## src/rtl/geofence_pkg.sv

```systemverilog
// Shared types and constants for the geofence sqrt arbiter: widths, request tag, and
// one step of the non-restoring integer square root.
package geofence_pkg;

    localparam int SQRT_IN_W   = 32;
    localparam int SQRT_OUT_W  = 16;
    localparam int SQRT_REM_W  = 18;
    localparam int GF_NREQ_MAX = 8;
    localparam int GF_ID_W     = $clog2(GF_NREQ_MAX);

    typedef struct packed {
        logic               valid;
        logic [GF_ID_W-1:0] id;
    } gf_tag_t;

    typedef struct packed {
        logic [SQRT_REM_W-1:0] rem;
        logic [SQRT_OUT_W-1:0] root;
        logic [SQRT_IN_W-1:0]  rad;
    } sqrt_state_t;

    // One non-restoring iteration: consume the top two radical bits, add or subtract the
    // trial term depending on the remainder sign, and append one root bit.
    function automatic sqrt_state_t sqrt_step(input sqrt_state_t s);
        sqrt_state_t           n;
        logic [SQRT_REM_W-1:0] sh;
        sh = {s.rem[SQRT_REM_W-3:0], s.rad[SQRT_IN_W-1 -: 2]};
        if (!s.rem[SQRT_REM_W-1]) begin
            n.rem = sh - {s.root, 2'b01};
        end else begin
            n.rem = sh + {s.root, 2'b11};
        end
        n.root = {s.root[SQRT_OUT_W-2:0], ~n.rem[SQRT_REM_W-1]};
        n.rad  = {s.rad[SQRT_IN_W-3:0], 2'b00};
        return n;
    endfunction

endpackage

```

## src/rtl/geofence_isqrt_pipe.sv

```systemverilog
// Pipelined 32-bit integer square root (16 iterations spread over SQRT_LAT register stages)
// with a side-band request tag shifted alongside the data.
module geofence_isqrt_pipe
    import geofence_pkg::*;
#(
    parameter int SQRT_LAT = 4
) (
    input  logic                  clk,
    input  logic                  reset,
    input  logic                  clr,
    input  logic [SQRT_IN_W-1:0]  in_radical,
    input  gf_tag_t               in_tag,
    output logic [SQRT_OUT_W-1:0] out_root,
    output gf_tag_t               out_tag,
    output logic                  any_valid
);

    localparam int ITER = 16 / SQRT_LAT;

    logic [SQRT_LAT-1:0] valid_vec;

    for (genvar s = 0; s < SQRT_LAT; s++) begin : g_stage
        sqrt_state_t st_in;
        sqrt_state_t st_out;
        sqrt_state_t data_q;
        gf_tag_t     tag_in;
        gf_tag_t     tag_q;

        if (s == 0) begin : g_first
            assign st_in  = '{rem: '0, root: '0, rad: in_radical};
            assign tag_in = in_tag;
        end else begin : g_next
            assign st_in  = g_stage[s-1].data_q;
            assign tag_in = g_stage[s-1].tag_q;
        end

        always_comb begin
            st_out = st_in;
            for (int k = 0; k < ITER; k++) begin
                st_out = sqrt_step(st_out);
            end
        end

        // Only the tag valids are cleared by clr; the data just keeps flowing.
        always_ff @(posedge clk or posedge reset) begin
            if (reset) begin
                data_q <= '0;
                tag_q  <= '0;
            end else begin
                data_q <= st_out;
                tag_q  <= clr ? gf_tag_t'('0) : tag_in;
            end
        end

        assign valid_vec[s] = tag_q.valid;
    end

    assign out_root  = g_stage[SQRT_LAT-1].data_q.root;
    assign out_tag   = g_stage[SQRT_LAT-1].tag_q;
    assign any_valid = |valid_vec;

endmodule

```

## src/rtl/geofence_sqrt_arbiter.sv

```systemverilog
// Shares one pipelined sqrt unit among NREQ requesters with round-robin arbitration;
// define GEOFENCE_ARB_FIXED_PRIO_EN for fixed priority (lowest index wins, no rr pointer).
module geofence_sqrt_arbiter
    import geofence_pkg::*;
#(
    parameter int NREQ     = 3,
    parameter int SQRT_LAT = 4
) (
    input  logic                      clk,
    input  logic                      reset,
    input  logic                      flush,
    input  logic [NREQ-1:0]           req_valid,
    input  logic [SQRT_IN_W*NREQ-1:0] req_radical,
    output logic [NREQ-1:0]           req_ready,
    output logic [NREQ-1:0]           resp_valid,
    output logic [SQRT_OUT_W-1:0]     resp_root,
    output logic                      busy
);

    logic [GF_ID_W-1:0]    win;
    logic                  found;
    logic                  grant;
    gf_tag_t               pipe_tag_in;
    gf_tag_t               pipe_tag_out;
    logic [SQRT_OUT_W-1:0] pipe_root;
    logic [SQRT_OUT_W-1:0] root_q;
    logic                  resp_fire;

`ifdef GEOFENCE_ARB_FIXED_PRIO_EN
    always_comb begin
        win   = '0;
        found = 1'b0;
        for (int i = NREQ - 1; i >= 0; i--) begin
            if (req_valid[i]) begin
                found = 1'b1;
                win   = GF_ID_W'(i);
            end
        end
    end
`else
    logic [GF_ID_W-1:0] rr_q;
    logic [GF_ID_W-1:0] rr_d;

    // Scan offsets high to low so the smallest offset from rr_q is the last (winning) write.
    always_comb begin
        int idx;
        win   = '0;
        found = 1'b0;
        for (int k = NREQ - 1; k >= 0; k--) begin
            idx = int'(rr_q) + k;
            if (idx >= NREQ) idx = idx - NREQ;
            if (req_valid[idx]) begin
                found = 1'b1;
                win   = GF_ID_W'(idx);
            end
        end
    end

    always_comb begin
        rr_d = rr_q;
        if (grant) begin
            rr_d = (int'(win) == NREQ - 1) ? '0 : win + 1'b1;
        end
    end

    always_ff @(posedge clk or posedge reset) begin
        if (reset) rr_q <= '0;
        else       rr_q <= rr_d;
    end
`endif

    assign grant = found && !flush && !reset;

    always_comb begin
        req_ready = '0;
        for (int i = 0; i < NREQ; i++) begin
            req_ready[i] = grant && (int'(win) == i);
        end
    end

    assign pipe_tag_in = '{valid: grant, id: win};

    geofence_isqrt_pipe #(
        .SQRT_LAT (SQRT_LAT)
    ) u_pipe (
        .clk        (clk),
        .reset      (reset),
        .clr        (flush),
        .in_radical (req_radical[int'(win)*SQRT_IN_W +: SQRT_IN_W]),
        .in_tag     (pipe_tag_in),
        .out_root   (pipe_root),
        .out_tag    (pipe_tag_out),
        .any_valid  (busy)
    );

    // A response emerging during the flush cycle is suppressed as well.
    always_comb begin
        resp_valid = '0;
        for (int i = 0; i < NREQ; i++) begin
            resp_valid[i] = pipe_tag_out.valid && !flush && (int'(pipe_tag_out.id) == i);
        end
    end

    assign resp_fire = |resp_valid;
    assign resp_root = resp_fire ? pipe_root : root_q;

    always_ff @(posedge clk or posedge reset) begin
        if (reset)          root_q <= '0;
        else if (resp_fire) root_q <= pipe_root;
    end

endmodule
```

## config.mk

```make
export PLATFORM = ihp-sg13g2
export DESIGN_NAME = geofence_sqrt_arbiter
export DESIGN_NICKNAME = d
export VERILOG_FILES = /design/src/rtl/geofence_pkg.sv /design/src/rtl/geofence_isqrt_pipe.sv /design/src/rtl/geofence_sqrt_arbiter.sv
export SDC_FILE = /design/constraint.sdc
export NUM_CORES = 1
export LEC_CHECK = 0
export BUFFER_PORTS_ARGS = -buffer_cell sg13g2_buf_2
export CAP_MARGIN = 20
export CORE_ASPECT_RATIO = 0.6
export CORE_MARGIN = 24
export CORE_UTILIZATION = 45
export DETAILED_ROUTE_END_ITERATION = 10
export GPL_TIMING_DRIVEN = 0
export PLACE_DENSITY = 0.7
export SLEW_MARGIN = 20
export SYNTH_ARGS = -nofsm -noshare
export SYNTH_HDL_FRONTEND = slang
export SYNTH_HIERARCHICAL = 1
export SYNTH_SLANG_ARGS = --single-unit
```

## constraint.sdc

```tcl
create_clock -name clk -period 6.6 [get_ports clk]
set_clock_uncertainty 0.05 [all_clocks]
set_input_delay 1.32 -clock clk [delete_from_list [all_inputs] [get_ports clk]]
set_output_delay 1.32 -clock clk [all_outputs]
set_load 0.02 [all_outputs]
```

## ihp-sg13g2_excerpts/config.mk

```make
# From ihp-sg13g2/config.mk (excerpt)
# The design's config.mk overrides what is set with ?=.
export DONT_USE_CELLS += \
sg13g2_lgcp_1 \
sg13g2_sighold \
sg13g2_slgcp_1 \
sg13g2_dfrbp_2
export IO_PLACER_V ?= Metal2
export IO_PLACER_H ?= Metal3
export MIN_ROUTING_LAYER    ?= Metal2
export MAX_ROUTING_LAYER    ?= Metal5
```

## ihp-sg13g2_excerpts/tech.lef

```lef
# From ihp-sg13g2/lef/sg13g2_tech.lef (excerpt)
LAYER Metal2
  TYPE ROUTING ;
  DIRECTION VERTICAL ;
  PITCH 0.48 ;
  WIDTH 0.20 ;
END Metal2
LAYER Metal3
  TYPE ROUTING ;
  DIRECTION HORIZONTAL ;
  PITCH 0.42 ;
  WIDTH 0.20 ;
END Metal3
LAYER Metal4
  TYPE ROUTING ;
  DIRECTION VERTICAL ;
  PITCH 0.48 ;
  WIDTH 0.20 ;
END Metal4
LAYER Metal5
  TYPE ROUTING ;
  DIRECTION HORIZONTAL ;
  PITCH 0.42 ;
  WIDTH 0.20 ;
END Metal5
# From ihp-sg13g2/lef/sg13g2_stdcell.lef (excerpt)
SITE CoreSite
  CLASS CORE ;
  SIZE 0.48 BY 3.78 ;
END CoreSite
```

## ihp-sg13g2_excerpts/setRC.tcl

```tcl
# From ihp-sg13g2/setRC.tcl (excerpt)
# kohm/um and pF/um, for estimates until the routed wires are extracted.
set_layer_rc -layer Metal2 -resistance 2.53519E-03 -capacitance 1.69121E-04
set_layer_rc -layer Metal3 -resistance 1.54329E-03 -capacitance 1.82832E-04
set_layer_rc -layer Metal4 -resistance 6.31424E-04 -capacitance 1.66454E-04
set_layer_rc -layer Metal5 -resistance 6.84051E-04 -capacitance 8.57431E-05
set_wire_rc -signal -resistance 2.07259E-03 -capacitance 1.73072E-04
set_wire_rc -clock -resistance 2.48603E-03 -capacitance 1.44812E-04
```

## ihp-sg13g2_excerpts/cells.lib

```liberty
/* Parts of the Liberty data used for synthesis and timing (excerpt, values as in the source). It
   holds, for a selection of cell families, the type with the most instances after synthesis of the
   first run. It also covers part of the worst setup path after layout of the first run. Delay
   tables are given for some arcs of that path, cut to the rows and columns near its slews and
   loads. Of an arc's conditions, only those that set its delay on the path are kept. Other cells,
   attributes and tables are omitted. */
/* ihp-sg13g2/lib/sg13g2_stdcell_typ_1p20V_25C.lib */
library (sg13g2_stdcell_typ_1p20V_25C) {
  delay_model : table_lookup;
  capacitive_load_unit (1,pf);
  leakage_power_unit : "1pW";
  time_unit : "1ns";
  voltage_unit : "1V";
  nom_temperature : 25;
  nom_voltage : 1.2;
  operating_conditions (sg13g2_stdcell_typ_1p20V_25C) {
    process : 1;
    temperature : 25;
    voltage : 1.2;
  }
  lu_table_template (TIMING_DELAY_7x7ds1) {
    variable_1 : input_net_transition;
    variable_2 : total_output_net_capacitance;
  }
  cell (sg13g2_a21o_2) {
    area : 14.5152;
    pin (X) {
      direction : "output";
      function : "((A1*A2)+B1)";
      max_capacitance : 0.6;
      timing () {
        related_pin : "A1";
        timing_sense : positive_unate;
        timing_type : combinational;
        when : "!B1";
        cell_fall (TIMING_DELAY_7x7ds1) {
          index_1 ("0.0186, 0.0966");
          index_2 ("0.001, 0.0468");
          values ( \
            "0.116168, 0.192407", \
            "0.146876, 0.22352" \
          );
        }
      }
    }
    pin (A1) {
      direction : "input";
      capacitance : 0.00289873;
    }
    pin (A2) {
      direction : "input";
      capacitance : 0.00289238;
    }
    pin (B1) {
      direction : "input";
      capacitance : 0.00274853;
    }
  }
  cell (sg13g2_buf_4) {
    area : 14.5152;
    pin (X) {
      direction : "output";
      function : "A";
      max_capacitance : 1.2;
      timing () {
        related_pin : "A";
        timing_sense : positive_unate;
        timing_type : combinational;
        cell_rise (TIMING_DELAY_7x7ds1) {
          index_1 ("0.0186, 0.0966, 0.174");
          index_2 ("0.001, 0.0936");
          values ( \
            "0.0708627, 0.146472", \
            "0.112562, 0.189354", \
            "0.142069, 0.221334" \
          );
        }
      }
    }
    pin (A) {
      direction : "input";
      capacitance : 0.00370215;
    }
  }
  cell (sg13g2_dfrbpq_2) {
    area : 50.8032;
    pin (Q) {
      direction : "output";
      function : "IQ";
      max_capacitance : 0.6;
      timing () {
        related_pin : "CLK";
        timing_sense : non_unate;
        timing_type : rising_edge;
        cell_fall (TIMING_DELAY_7x7ds1) {
          index_1 ("0.0186, 0.0966");
          index_2 ("0.001, 0.0468");
          values ( \
            "0.166796, 0.229169", \
            "0.204373, 0.266674" \
          );
        }
      }
    }
    pin (CLK) {
      direction : "input";
      capacitance : 0.00277906;
    }
    pin (D) {
      direction : "input";
      capacitance : 0.00142328;
    }
    pin (RESET_B) {
      direction : "input";
      capacitance : 0.00513072;
    }
    ff (IQ,IQN) {
      clear : "RESET_B'";
      clocked_on : "CLK";
      next_state : "D";
    }
  }
  cell (sg13g2_nand2_1) {
    area : 7.2576;
    cell_leakage_power : 81.2456;
    pin (Y) {
      direction : "output";
      function : "!(A*B)";
      max_capacitance : 0.3;
    }
    pin (A) {
      direction : "input";
      capacitance : 0.00288593;
    }
    pin (B) {
      direction : "input";
      capacitance : 0.00297812;
    }
  }
  cell (sg13g2_nand2_2) {
    area : 10.8864;
    pin (Y) {
      direction : "output";
      function : "!(A*B)";
      max_capacitance : 0.6;
      timing () {
        related_pin : "A";
        timing_sense : negative_unate;
        timing_type : combinational;
        cell_rise (TIMING_DELAY_7x7ds1) {
          index_1 ("0.0966, 0.174, 0.3294, 0.6408");
          index_2 ("0.001, 0.0468");
          values ( \
            "0.0389719, 0.129352", \
            "0.0479238, 0.162963", \
            "0.0586559, 0.215349", \
            "0.0700427, 0.290943" \
          );
        }
      }
    }
    pin (A) {
      direction : "input";
      capacitance : 0.00559162;
    }
    pin (B) {
      direction : "input";
      capacitance : 0.00571313;
    }
  }
  cell (sg13g2_nor2_1) {
    area : 7.2576;
    cell_leakage_power : 82.9235;
    pin (Y) {
      direction : "output";
      function : "!(A+B)";
      max_capacitance : 0.3;
    }
    pin (A) {
      direction : "input";
      capacitance : 0.00304068;
    }
    pin (B) {
      direction : "input";
      capacitance : 0.00291906;
    }
  }
  cell (sg13g2_o21ai_1) {
    area : 9.072;
    cell_leakage_power : 126.64;
    pin (Y) {
      direction : "output";
      function : "!((A1+A2)*B1)";
      max_capacitance : 0.3;
    }
    pin (A1) {
      direction : "input";
      capacitance : 0.00337155;
    }
    pin (A2) {
      direction : "input";
      capacitance : 0.0033406;
    }
    pin (B1) {
      direction : "input";
      capacitance : 0.00320963;
    }
  }
  cell (sg13g2_xnor2_1) {
    area : 14.5152;
    cell_leakage_power : 194.767;
    pin (Y) {
      direction : "output";
      function : "!(A^B)";
      max_capacitance : 0.3;
    }
    pin (A) {
      direction : "input";
      capacitance : 0.00562179;
    }
    pin (B) {
      direction : "input";
      capacitance : 0.00508831;
    }
  }
}
```

# Word-level counts from Yosys, hierarchy flattened
# Index checks and enable logic that the tools add are counted.
[word_totals] register_bits=177 input_bits=102 out_inout_bits=23
[classes] add_sub_neg=37 magnitude_cmp=6 eq_ne=4 n_shift=1 n_mux=39 bitwise=16 n_reduce_logical=15
[ops] cell="18-bit 2-to-1 mux" count=15
[ops] cell="32-bit by 4-bit less-than comparator with 1-bit output (second input constant)" count=3
[ops] cell="32-bit 2-to-1 mux" count=3
[ops] cell="96-bit by 9-bit indexed part select with 32-bit output" count=1
[ops] cell="18-bit by 10-bit adder with 18-bit output" count=1
[ops] cell="18-bit by 11-bit adder with 18-bit output" count=1
[ops] cell="18-bit by 12-bit adder with 18-bit output" count=1
[ops] cell="18-bit by 13-bit adder with 18-bit output" count=1
[ops] cell="18-bit by 14-bit adder with 18-bit output" count=1
[ops] cell="18-bit by 15-bit adder with 18-bit output" count=1
[ops] cell="18-bit by 16-bit adder with 18-bit output" count=1
[ops] cell="18-bit by 17-bit adder with 18-bit output" count=1
[ops] cell="18-bit by 3-bit adder with 18-bit output" count=1
[ops] cell="18-bit by 4-bit adder with 18-bit output" count=1
[ops] cell="18-bit by 5-bit adder with 18-bit output" count=1
[ops] cell="18-bit by 6-bit adder with 18-bit output" count=1
[ops] cell="18-bit by 7-bit adder with 18-bit output" count=1
[ops] cell="18-bit by 8-bit adder with 18-bit output" count=1
[ops] cell="18-bit by 9-bit adder with 18-bit output" count=1
[ops] cell="18-bit by 10-bit subtractor with 18-bit output" count=1
[ops] cell="18-bit by 11-bit subtractor with 18-bit output" count=1
[ops] cell="18-bit by 12-bit subtractor with 18-bit output" count=1
[ops] cell="18-bit by 13-bit subtractor with 18-bit output" count=1
[ops] cell="18-bit by 14-bit subtractor with 18-bit output" count=1
[ops] cell="31 further kinds" count=76

# Longest topological paths before layout
# Gate-level depths: netlist of the first run.
[logic_depth] word_depth=21 mapped_depth=47 depth_no_buf=31

# By module
# The synthesis of the first run kept the hierarchy.
[modules_own_cells] module="geofence_isqrt_pipe" n_inst=1 cells_each=2559 area_each_um2=32181.3 seq_area_each_um2=7054.4
[modules_own_cells] module="geofence_sqrt_arbiter" n_inst=1 cells_each=216 area_each_um2=2896.2 seq_area_each_um2=930.8

# Worst setup path after synthesis of the first run
# Ideal clock, no wire load.
[synth_path] path_kind="reg-to-reg" startpoint="register u_pipe/g_stage[1].data_q[33] in the netlist's numbering" endpoint="register u_pipe/g_stage[2].data_q[32] in the netlist's numbering" setup_time_ns=0.128 t_arrival_ns=5.068 path_slack_ns=1.354 stages_incl_launch_ff=46 synth_period_minus_slack_ns=5.246 path_cell_list="dfrbpq_1 > buf_8 > xor2_1 > a221oi_1 > buf_4 > a221oi_1 > buf_4 > or3_1 > buf_2 > nand3_1 > buf_4 > a221oi_1 > buf_8 > xnor2_1 > buf_8 > buf_16 > mux2_2 > buf_8 > [... 10 more ...] > buf_4 > mux2_2 > a221oi_1 > buf_4 > o21ai_1 > o21ai_1 > buf_2 > nand3b_1 > nand4_1 > o21ai_1 > buf_4 > a22oi_1 > buf_8 > a21oi_2 > or2_1 > buf_4 > a22oi_1 > xor2_1"
[synth_lines] item="start: declaration" line="geofence_isqrt_pipe.sv:25" source="sqrt_state_t data_q;"
[synth_lines] item="start signal: assignment" line="geofence_isqrt_pipe.sv:50" source="data_q <= st_out;"
[synth_lines] item="end signal: assignment" line="geofence_isqrt_pipe.sv:50"
[synth_lines] item="end: declaration" line="geofence_isqrt_pipe.sv:25"

# Cells and area after synthesis of the first run, for the excerpt's cell types
[synth_cell_usage] lib_cell="xnor2_1" count=260 total_area_um2=3774.0
[synth_cell_usage] lib_cell="nor2_1" count=223 total_area_um2=1618.4
[synth_cell_usage] lib_cell="o21ai_1" count=220 total_area_um2=1995.8
[synth_cell_usage] lib_cell="nand2_1" count=206 total_area_um2=1495.1
[synth_cell_usage] lib_cell="buf_4" count=41 total_area_um2=595.1
[synth_cell_usage] lib_cell="nand2_2" count=6 total_area_um2=65.3
[synth_cell_usage] lib_cell="a21o_2" count=2 total_area_um2=29.0
[synth_cell_usage] lib_cell="types not in the excerpt (37)" count=1817 total_area_um2=25504.7
[synth_cell_usage] lib_cell="all cells" count=2775 total_area_um2=35077.5

# Cell delays on the worst setup path of the routed design of the first run
# Loads are pin plus wire capacitance. Wire resistance can move a delay away from a plain table lookup.
[layout_launch] path_kind="reg-to-reg" launch_clock_arrival_ns=0.2933
[layout_arcs] lib_cell="dfrbpq_2" arc="CLK->Q" edges="rise->fall" wire_delay_in_ns=0.0000 input_slew_ns=0.0195 fanout=3 load_pF=0.0237 arc_delay_ns=0.1979
[layout_arcs] lib_cell="buf_8" arc="A->X" edges="fall->fall" wire_delay_in_ns=0.0004 input_slew_ns=0.0489 fanout=7 load_pF=0.0304 arc_delay_ns=0.0878
[layout_arcs] lib_cell="o21ai_1" arc="A1->Y" edges="fall->rise" wire_delay_in_ns=0.0002 input_slew_ns=0.0272 fanout=3 load_pF=0.0143 arc_delay_ns=0.1630
[layout_arcs] lib_cell="nor2_1" arc="B->Y" edges="rise->fall" wire_delay_in_ns=0.0002 input_slew_ns=0.1707 fanout=1 load_pF=0.0035 arc_delay_ns=0.0650
[layout_arcs] lib_cell="or3_1" arc="A->X" edges="fall->fall" wire_delay_in_ns=0.0000 input_slew_ns=0.0447 fanout=3 load_pF=0.0134 arc_delay_ns=0.1832
[layout_arcs] lib_cell="a21o_2" arc="A1->X" edges="fall->fall" wire_delay_in_ns=0.0002 input_slew_ns=0.0648 fanout=2 load_pF=0.0332 arc_delay_ns=0.1875
[layout_arcs] lib_cell="buf_8" arc="A->X" edges="fall->fall" wire_delay_in_ns=0.0012 input_slew_ns=0.0769 fanout=3 load_pF=0.0134 arc_delay_ns=0.0952
[layout_arcs] lib_cell="a21o_1" arc="A1->X" edges="fall->fall" wire_delay_in_ns=0.0002 input_slew_ns=0.0226 fanout=1 load_pF=0.0096 arc_delay_ns=0.1178
[layout_arcs] lib_cell="buf_8" arc="A->X" edges="fall->fall" wire_delay_in_ns=0.0001 input_slew_ns=0.0452 fanout=5 load_pF=0.0188 arc_delay_ns=0.0820
[layout_arcs] lib_cell="nand3_1" arc="A->Y" edges="fall->rise" wire_delay_in_ns=0.0002 input_slew_ns=0.0233 fanout=1 load_pF=0.0050 arc_delay_ns=0.0385
[layout_arcs] lib_cell="buf_4" arc="A->X" edges="rise->rise" wire_delay_in_ns=0.0000 input_slew_ns=0.0445 fanout=3 load_pF=0.0112 arc_delay_ns=0.0931
[layout_arcs] lib_cell="buf_1" arc="A->X" edges="rise->rise" wire_delay_in_ns=0.0001 input_slew_ns=0.0294 fanout=2 load_pF=0.0106 arc_delay_ns=0.0823
[layout_arcs] lib_cell="[... 24 more ...]"
[layout_arcs] lib_cell="buf_2" arc="A->X" edges="fall->fall" wire_delay_in_ns=0.0000 input_slew_ns=0.0548 fanout=3 load_pF=0.0148 arc_delay_ns=0.0965
[layout_arcs] lib_cell="buf_1" arc="A->X" edges="fall->fall" wire_delay_in_ns=0.0002 input_slew_ns=0.0355 fanout=2 load_pF=0.0090 arc_delay_ns=0.0796
[layout_arcs] lib_cell="o21ai_1" arc="A2->Y" edges="fall->rise" wire_delay_in_ns=0.0001 input_slew_ns=0.0370 fanout=2 load_pF=0.0273 arc_delay_ns=0.2515
[layout_arcs] lib_cell="nand2_1" arc="A->Y" edges="rise->fall" wire_delay_in_ns=0.0009 input_slew_ns=0.2934 fanout=6 load_pF=0.0252 arc_delay_ns=0.2530
[layout_arcs] lib_cell="nor4_1" arc="D->Y" edges="fall->rise" wire_delay_in_ns=0.0003 input_slew_ns=0.1957 fanout=1 load_pF=0.0059 arc_delay_ns=0.1805
[layout_arcs] lib_cell="and2_1" arc="B->X" edges="rise->rise" wire_delay_in_ns=0.0001 input_slew_ns=0.1752 fanout=1 load_pF=0.0049 arc_delay_ns=0.1354
[layout_arcs] lib_cell="or4_1" arc="D->X" edges="rise->rise" wire_delay_in_ns=0.0000 input_slew_ns=0.0390 fanout=1 load_pF=0.0055 arc_delay_ns=0.0805
[layout_arcs] lib_cell="nand4_1" arc="B->Y" edges="rise->fall" wire_delay_in_ns=0.0000 input_slew_ns=0.0380 fanout=1 load_pF=0.0246 arc_delay_ns=0.2664
[layout_arcs] lib_cell="nand2_2" arc="A->Y" edges="fall->rise" wire_delay_in_ns=0.0009 input_slew_ns=0.2926 fanout=2 load_pF=0.0146 arc_delay_ns=0.0998
[layout_arcs] lib_cell="buf_1" arc="A->X" edges="rise->rise" wire_delay_in_ns=0.0003 input_slew_ns=0.0829 fanout=1 load_pF=0.0094 arc_delay_ns=0.1019
[layout_arcs] lib_cell="nor2_2" arc="B->Y" edges="rise->fall" wire_delay_in_ns=0.0001 input_slew_ns=0.0484 fanout=1 load_pF=0.0094 arc_delay_ns=0.0404
[layout_arcs] lib_cell="nor4_2" arc="D->Y" edges="fall->rise" wire_delay_in_ns=0.0001 input_slew_ns=0.0359 fanout=1 load_pF=0.0243 arc_delay_ns=0.2087
[layout_path_end] t_arrival_ns=6.7336 required_time_ns=6.6598 path_slack_ns=-0.0738

==> results list, run 1 <==
- Counting every sink on the clock net gives 163.
- Total routing usage reported by global routing: a little under an eighth
- In the post-route analysis, the smallest setup slack over all paths is -0.07381 ns.
- Crit path capture: u_pipe/out_root[0]$_DFF_PP0_
- The finished cells cover 41890 µm².
- Compared with the post-synthesis result, the final layout area differs by 19.39%.
* Worst R2R Path Depth: 47
- Detail Route Antenna Nets: 0
- Counting I/O delays and the setup requirement, the final critical path takes 6.674 ns.
* Tap cell count: 0
- Together, buffers and inverters on the worst path number 19.
- At the pin with the least slew margin, the transition time is 0.4830 ns.
- The post-route netlist has 14.02% of its cells at a drive strength greater than 1.
- Gate count after technology mapping: between 2000 and 3000
- Library cell appearing most often on the critical path: buf_1
* Number of detailed-route iterations in the first pass: 5
- Across all layers, the routed design uses 22399 vias.
- Critical Path RT: 6.66 ns
* Family of cells with the greatest summed delay on the critical path: buffers and inverters
* Result of the run: finished with violations
* Most used flip-flop cell after synthesis: dfrbpq_1
- Averaged over all synthesized cells, the footprint is 12.64 µm².
- After detailed routing, the average wire length per cell comes to 30.10 µm.
- H-tree levels: 5
- Number of DRC violations after detailed routing: 0
- Overflow after GRT: 0
- The number of antenna violations at the first check in global routing came to 0.
* Max-cap violations: 0
* TritonCTS clock tree: built
* Capturing element type of the critical path: register
* Placed inst area: about 37000 µm²
* Flip-flop and latch count after synthesis: 163
- Yosys printed 4 warnings.
- Final critical-path share of the clock period: 101.1%
- Measured against the total synthesized area, the mux share comes to under 10%.
* Port Buf Inserts: 123
* Number of buffers created by CTS: between 40 and 50
* Setup slack after placement: -1.855 ns
* Top achievable clock speed: between 100 and 150 MHz
* Post-route core utilization: 54.96%
* Critical path start-end classification: register to register
* Post-synthesis cell type count: 44
* I/O pins: about 130
- The clock reaches the later pin of the worst-skew pair after approximately 0.3 ns.
- Summing the sequential cell areas from Yosys gives between 20% and 30% of the chip area.
- The worst pin sits at a relative slew slack of 80.74%.
* Number of global-route vias before repair: ~21000
- STA puts the critical path data arrival time at 6.73 ns.
- Along the worst path, the maximum fanout reaches 8.
- The die covers 107900 µm².
* Path type of the worst min-delay path: register to register
* Final Instance Count excl. Fillers: 3305
- Starting density of the core: 46.04%
- STA classifies the critical path startpoint as a register.
* Final-report setup violation count: 1
- The synthesized netlist occupies a cell area of 35080 µm².
* Drt initial violations: 1904
- The startpoint identified for the worst register-to-register timing path is u_pipe/g_stage[2].data_q[31]$_DFF_PP0_.
- The die is 264.3 µm tall.
- The setup check on the worst reg-to-reg path leaves a slack of -0.07 ns.
* Violated checks: max-fanout violations, negative setup slack
- Cell Count Post-Placement: 3062
* Global-route wire length before repair: between 100000 and 150000 µm
* Final RePlAce weighted congestion: 0.5759
- Hpwl dp: ~79000 µm
- Final Hold Viols: 0
* Root Driver: buf_16
- After floorplanning, the core was divided into 56 placement rows.
- The number of pins with negative max-slew slack in the final report is 0.
- Placeable core region: between 70000 and 80000 µm²
* Drt via density: 6.777
- Number of cells on the critical path: 47
* Max stage delay cell, worst path: a221oi_1
* Number of nets produced by synthesis: approximately 2900
- Compound-gate portion of the synthesized area: 19.44%
- Bufs on Longest Clock Path: 3
- Area share of xor/xnor cells in the synthesized design: about an eighth
- Area share of and/or/nand/nor cells after synthesis: 27.82%
- Clock-pin slew was measured on the worst setup and hold paths at 0.02 ns.
- From left edge to right edge, the die measures 408.5 µm.
* Pins over their fanout limit: 1
- Largest net degree at the start of global routing: 17
- By area, the combinational part of the netlist is dominated by simple AND/OR/NAND/NOR gates.
* Sum of routed wire length over all layers: just under 100000 µm
- Net count, final: ~3400
- In this run the critical register-to-register path is captured at u_pipe/out_root[0]$_DFF_PP0_.
- Setup repair after global routing could not meet its margin everywhere.
- For this run, the slowest stage of the critical path takes about 0.36 ns.
* Crit path from: u_pipe/g_stage[2].data_q[31]$_DFF_PP0_
## synthesized netlist by cell type (all sizes together) (70+ instances only)
cell	n	area share [%]
nor3	105	2.9
a21o	70	2.5
dfrbpq	163	23
inv	155	2.5
a21oi	173	4.6
buf	320	9.1
o21ai	220	5.7
a221oi	80	3.3
mux2	100	5.2
nand2	212	4.4
xnor2	260	11
and2	88	2.3
a22oi	105	3.2
nand3	90	2.3
nor2	226	4.7
## layout by cell type (no fill, tap or decap), drive strengths merged, types with 28 or more instances in the layout
master	instances
a22oi	105
nor4	57
or3	28
nand4	45
and2	88
buf	844
a21oi	173
inv	158
a21o	70
mux2	100
o21ai	220
xor2	48
nand2b	57
nand2	212
xnor2	260
nor3	105
nor2	226
dfrbpq	163
or2	47
a221oi	80
nand3	90
nor2b	54
## timing repair
| action | 4_1_cts | 5_1_grt |
|---|---|---|
| pin swaps | 31 | 91 |
| setup endpoints to repair | 8 | 6 |
| setup buffers | 64 | 137 |
| gates resized for setup | 51 | 109 |
| hold buffers | 0 | 0 |
## final cells by class
type	instances	area [µm²]
Antenna cell	3	16.33
Clock inverter	3	16.33
Clock buffer	49	2223
Timing Repair Buffer	480	4244
Buffer	315	3273
Inverter	155	905.4
Sequential cell	163	8000
Multi-Input combinational cell	2137	23210
Fill cell	4267	34320
## metrics by stage
stage	setup TNS [ns]	hold WS, ns
CTS	0	0.09213
finish	-0.07381	0.1396
global route	-0.6078	0.1381
detailed placement	-3.897	0.1342
floorplan	0	0.1336
global placement	-0.09176	0.1341
## layer usage
| metal | up-vias | part of all wire, % | track usage (%) | wire length (µm) |
|---|---|---|---|---|
| Metal5 | - | 1.1 | 0.2590 | 1132 |
| Metal4 | 83 | 7.1 | 0.9256 | 7076 |
| Metal3 | 1297 | 51 | 21.45 | 50540 |
| Metal2 | 10325 | 41 | 23.08 | 40750 |
| Metal1 | 10694 | - | - | - |
## cells by family (layout without fill, tap and decap cells)
logic type,after synthesis,after routing
flip-flops,163,163
multiplexers,104,104
AO/OA/AOI/OAI,648,648
other,0,3
XOR/XNOR,308,308
AND/OR/NAND/NOR,1077,1077
buffers and inverters,475,1002
## worst min path at each step
stage | slack (ns) | cells after the start | end | start
global route | 0.14 | 0 | u_pipe/g_stage[1].data_q[17]$_DFF_PP0_ | u_pipe/g_stage[0].data_q[9]$_DFF_PP0_
floorplan | 0.13 | 0 | u_pipe/g_stage[1].data_q[16]$_DFF_PP0_ | u_pipe/g_stage[0].data_q[8]$_DFF_PP0_
finish | 0.14 | 0 | u_pipe/g_stage[2].data_q[26]$_DFF_PP0_ | u_pipe/g_stage[1].data_q[18]$_DFF_PP0_
detailed placement | 0.13 | 0 | u_pipe/g_stage[2].data_q[26]$_DFF_PP0_ | u_pipe/g_stage[1].data_q[18]$_DFF_PP0_
CTS | 0.09 | 0 | u_pipe/g_stage[1].data_q[17]$_DFF_PP0_ | u_pipe/g_stage[0].data_q[9]$_DFF_PP0_
global placement | 0.13 | 0 | u_pipe/g_stage[1].data_q[22]$_DFF_PP0_ | u_pipe/g_stage[0].data_q[14]$_DFF_PP0_
## flip-flops by register name, summed over array words and instances, names as in the netlist
register / cells
u_pipe/g_stage.data_q: 112
rr_q: 3
u_pipe/g_stage.tag_q: 12
u_pipe/out_tag: 4
u_pipe/out_root: 16
root_q: 16
Power of run 1 is not shown: default switching activity piles up to over one toggle a cycle in this logic, so the estimate is an artifact.
==> run 2, diff against run 1 <==
Clock period 6.6 ns to 8.1 ns, I/O delays scaled along.
==> results list, run 2 (synthesized netlist as in run 1, its figures left out) <==
* Port Buf Inserts: around 120
* CTS sink count: 163
* Die width: 408.5 µm
- Worst-Skew Late Latency: roughly 0.30 ns
- Hpwl dp: 79100 µm
* I/O pins: 125
- Number of buffers created by CTS: 49
- Setup violations remaining at the end of the flow were counted as 0.
- Placed inst area: 37390 µm²
* Clock transition at the register clock pins on the worst setup and hold paths after CTS: around 0.02 ns
- RSZ-0062 raised after global routing: no
- For this run, global-route usage on Metal3 was measured as 21.48%.
- In this run the register-to-register setup slack is ~0.23 ns.
- For this run, the post-layout net count is 3221.
- Final worst-path setup slack: 0.2324 ns
- Final Hold Viols: 0
* Actual transition at the worst max-transition pin: 0.4518 ns
- Bufs on Longest Clock Path: 3
- For this run, the total global-route usage over all layers was measured as 11.22%.
- Largest net degree at the start of global routing: 17
- Worst rel slew slack: 81.98%
* Synth-to-Final Area Change: 13.23%
- For this run, design rule violations remaining after detail routing come to 0.
- Ranked by flip-flop count, first place goes to u_pipe/g_stage.data_q.
* Fraction of Metal2 tracks used by global routing: 22.75%
- Global-route wire length before repair: 143300 µm
- Drt initial violations: about 1600
- Height of the die: 264.3 µm
- Summing over every cut layer, the via total after detailed routing is 21337.
* Critical path fanouts, max: 8
* Routed wirelength normalized by instance count: 30.37 µm
- The via count of the first global-routing pass is 20958.
- The worst setup path is captured at a register.
* CP arrival: 7.91 ns
- The smallest clock period supported by the final layout is computed as slightly below 8 ns.
- Cell Count Post-Placement: 3062
* CP Buf/Inv Count: 24
* Pins over their fanout limit: 1
- Library cell appearing most often on the critical path: buf_4
* Highest-count cells in the layout ignoring fill and taps: 349 x buf_1, 260 x xnor2_1, 223 x nor2_1
- Violated checks: max-fanout violations
- Largest stage delay, worst path: 0.32 ns
* Endpoint of the worst-slack reg-to-reg timing path: u_pipe/out_root[0]$_DFF_PP0_
- Tap cell count: 0
* Setup slack after placement: -0.3553 ns
- Sum Neg Setup Slack: 0 ns
- Max-cap violations in this run came to 0.
- Placeable core region: 76200 µm²
- For this run, the detailed router's first-pass iteration total came to 5.
- The worst register-to-register path has a depth of 51.
- Worst reg2reg path startpoint: u_pipe/g_stage[2].data_q[65]$_DFF_PP0_
- For this configuration, the core starts out at a cell density of approximately 46%.
- The number of antenna violations at the first check in global routing came to 0.
- Top achievable clock speed: 127.1 MHz
- For this block, the routed nets add up to 94870 µm of wire.
- Crit path from: u_pipe/g_stage[2].data_q[65]$_DFF_PP0_
* H-tree levels: 5
* Combined area of the multi-input logic cells: 23040 µm²
- Family of cells with the greatest summed delay on the critical path: buffers and inverters
* Detail Route Antenna Nets: 0
- Path type of the worst min-delay path: register to register
- Leaving out fill and tap cells, the most frequent cell in the layout is buf_1.
- The root buffer cell chosen for the clock tree is buf_16.
- Startpoint Class: register
- In the routed layout, each cell is associated on average with a via count of 6.830.
- After global routing the overflow that remains totals 0.
- Most congested layer reported by global routing: Metal2
- Critical path start-end classification: register to register
- Dividing the final minimum period by the clock period gives a little under 100%.
- The die covers 107900 µm².
- Crit path capture: u_pipe/out_root[0]$_DFF_PP0_
- The initialized floorplan defines 56 standard-cell rows.
- Post-route cell area: about 40000 µm²
- Buffers inserted to repair hold after CTS numbered 0.
- The number of pins with negative max-slew slack in the final report is 0.
- The worst hold path begins at u_pipe/g_stage[1].data_q[18]$_DFF_PP0_.
- Final RePlAce weighted congestion: 0.5759
* Ratio of cells with drive above 1 in the final layout: between 10% and 20%
- TritonCTS built the clock tree.
* Metal4 layer usage reported by global route: less than 1%
- Area taken by flip-flops and latches: 7985 µm²
* Filler cell count: 4424
- In this run the number of cells on the critical path is between 50 and 60.
* Result of the run: finished with violations
* Max stage delay cell, worst path: a221oi_1
* Critical Path RT: 8.14 ns
- The register with the most flip-flops in the layout has 112 of them.
* Final Instance Count excl. Fillers: roughly 3100
[run 2: repair_timing]
item	4_1_cts	5_1_grt
setup buffers	2	4
gates cloned	0	0
endpoints found under the hold margin	0	0
resized for setup	2	6
setup endpoints to repair	1	1
pin swaps	1	6
[run 2: how the worst min path moves through the flow]
stage / endpoint / slack, ns / cells after the start
2_1_floorplan: u_pipe/g_stage[1].data_q[16]$_DFF_PP0_ / 0.13 / 0
3_3_place_gp: u_pipe/g_stage[1].data_q[22]$_DFF_PP0_ / 0.13 / 0
3_5_place_dp: u_pipe/g_stage[2].data_q[26]$_DFF_PP0_ / 0.13 / 0
4_1_cts: u_pipe/g_stage[1].data_q[17]$_DFF_PP0_ / 0.09 / 0
5_1_grt: u_pipe/g_stage[1].data_q[17]$_DFF_PP0_ / 0.14 / 0
6_report: u_pipe/g_stage[2].data_q[26]$_DFF_PP0_ / 0.14 / 0
[run 2: per-stage QoR]
stage | hold WS (ns) | util [%]
3_5_place_dp | 0.1342 | 49.06
2_1_floorplan | 0.1336 | -
4_1_cts | 0.09213 | 52.05
5_1_grt | 0.1381 | 52.10
6_report | 0.1396 | 52.13
3_3_place_gp | 0.1341 | 47.50
[run 2: final cells by class]
class                      instances  area share (%)
antenna                            4         0.05481
buffer                           320           8.025
clock buffer                      49           5.595
clock inverter                     3         0.04111
inverter                         155           2.220
multi-input combinational       2137           58.00
sequential                       163           20.10
timing repair buffer             293           5.961
[run 2: per-layer routing]
metal   share of wire, %  vias up  wire (µm)
Metal3                53     1058      49950
Metal2                41     9890      39010
Metal5              0.74        -        705
Metal1                 -    10328          -
Metal4               5.5       61       5213
Power of run 2 is left out for the same reason.
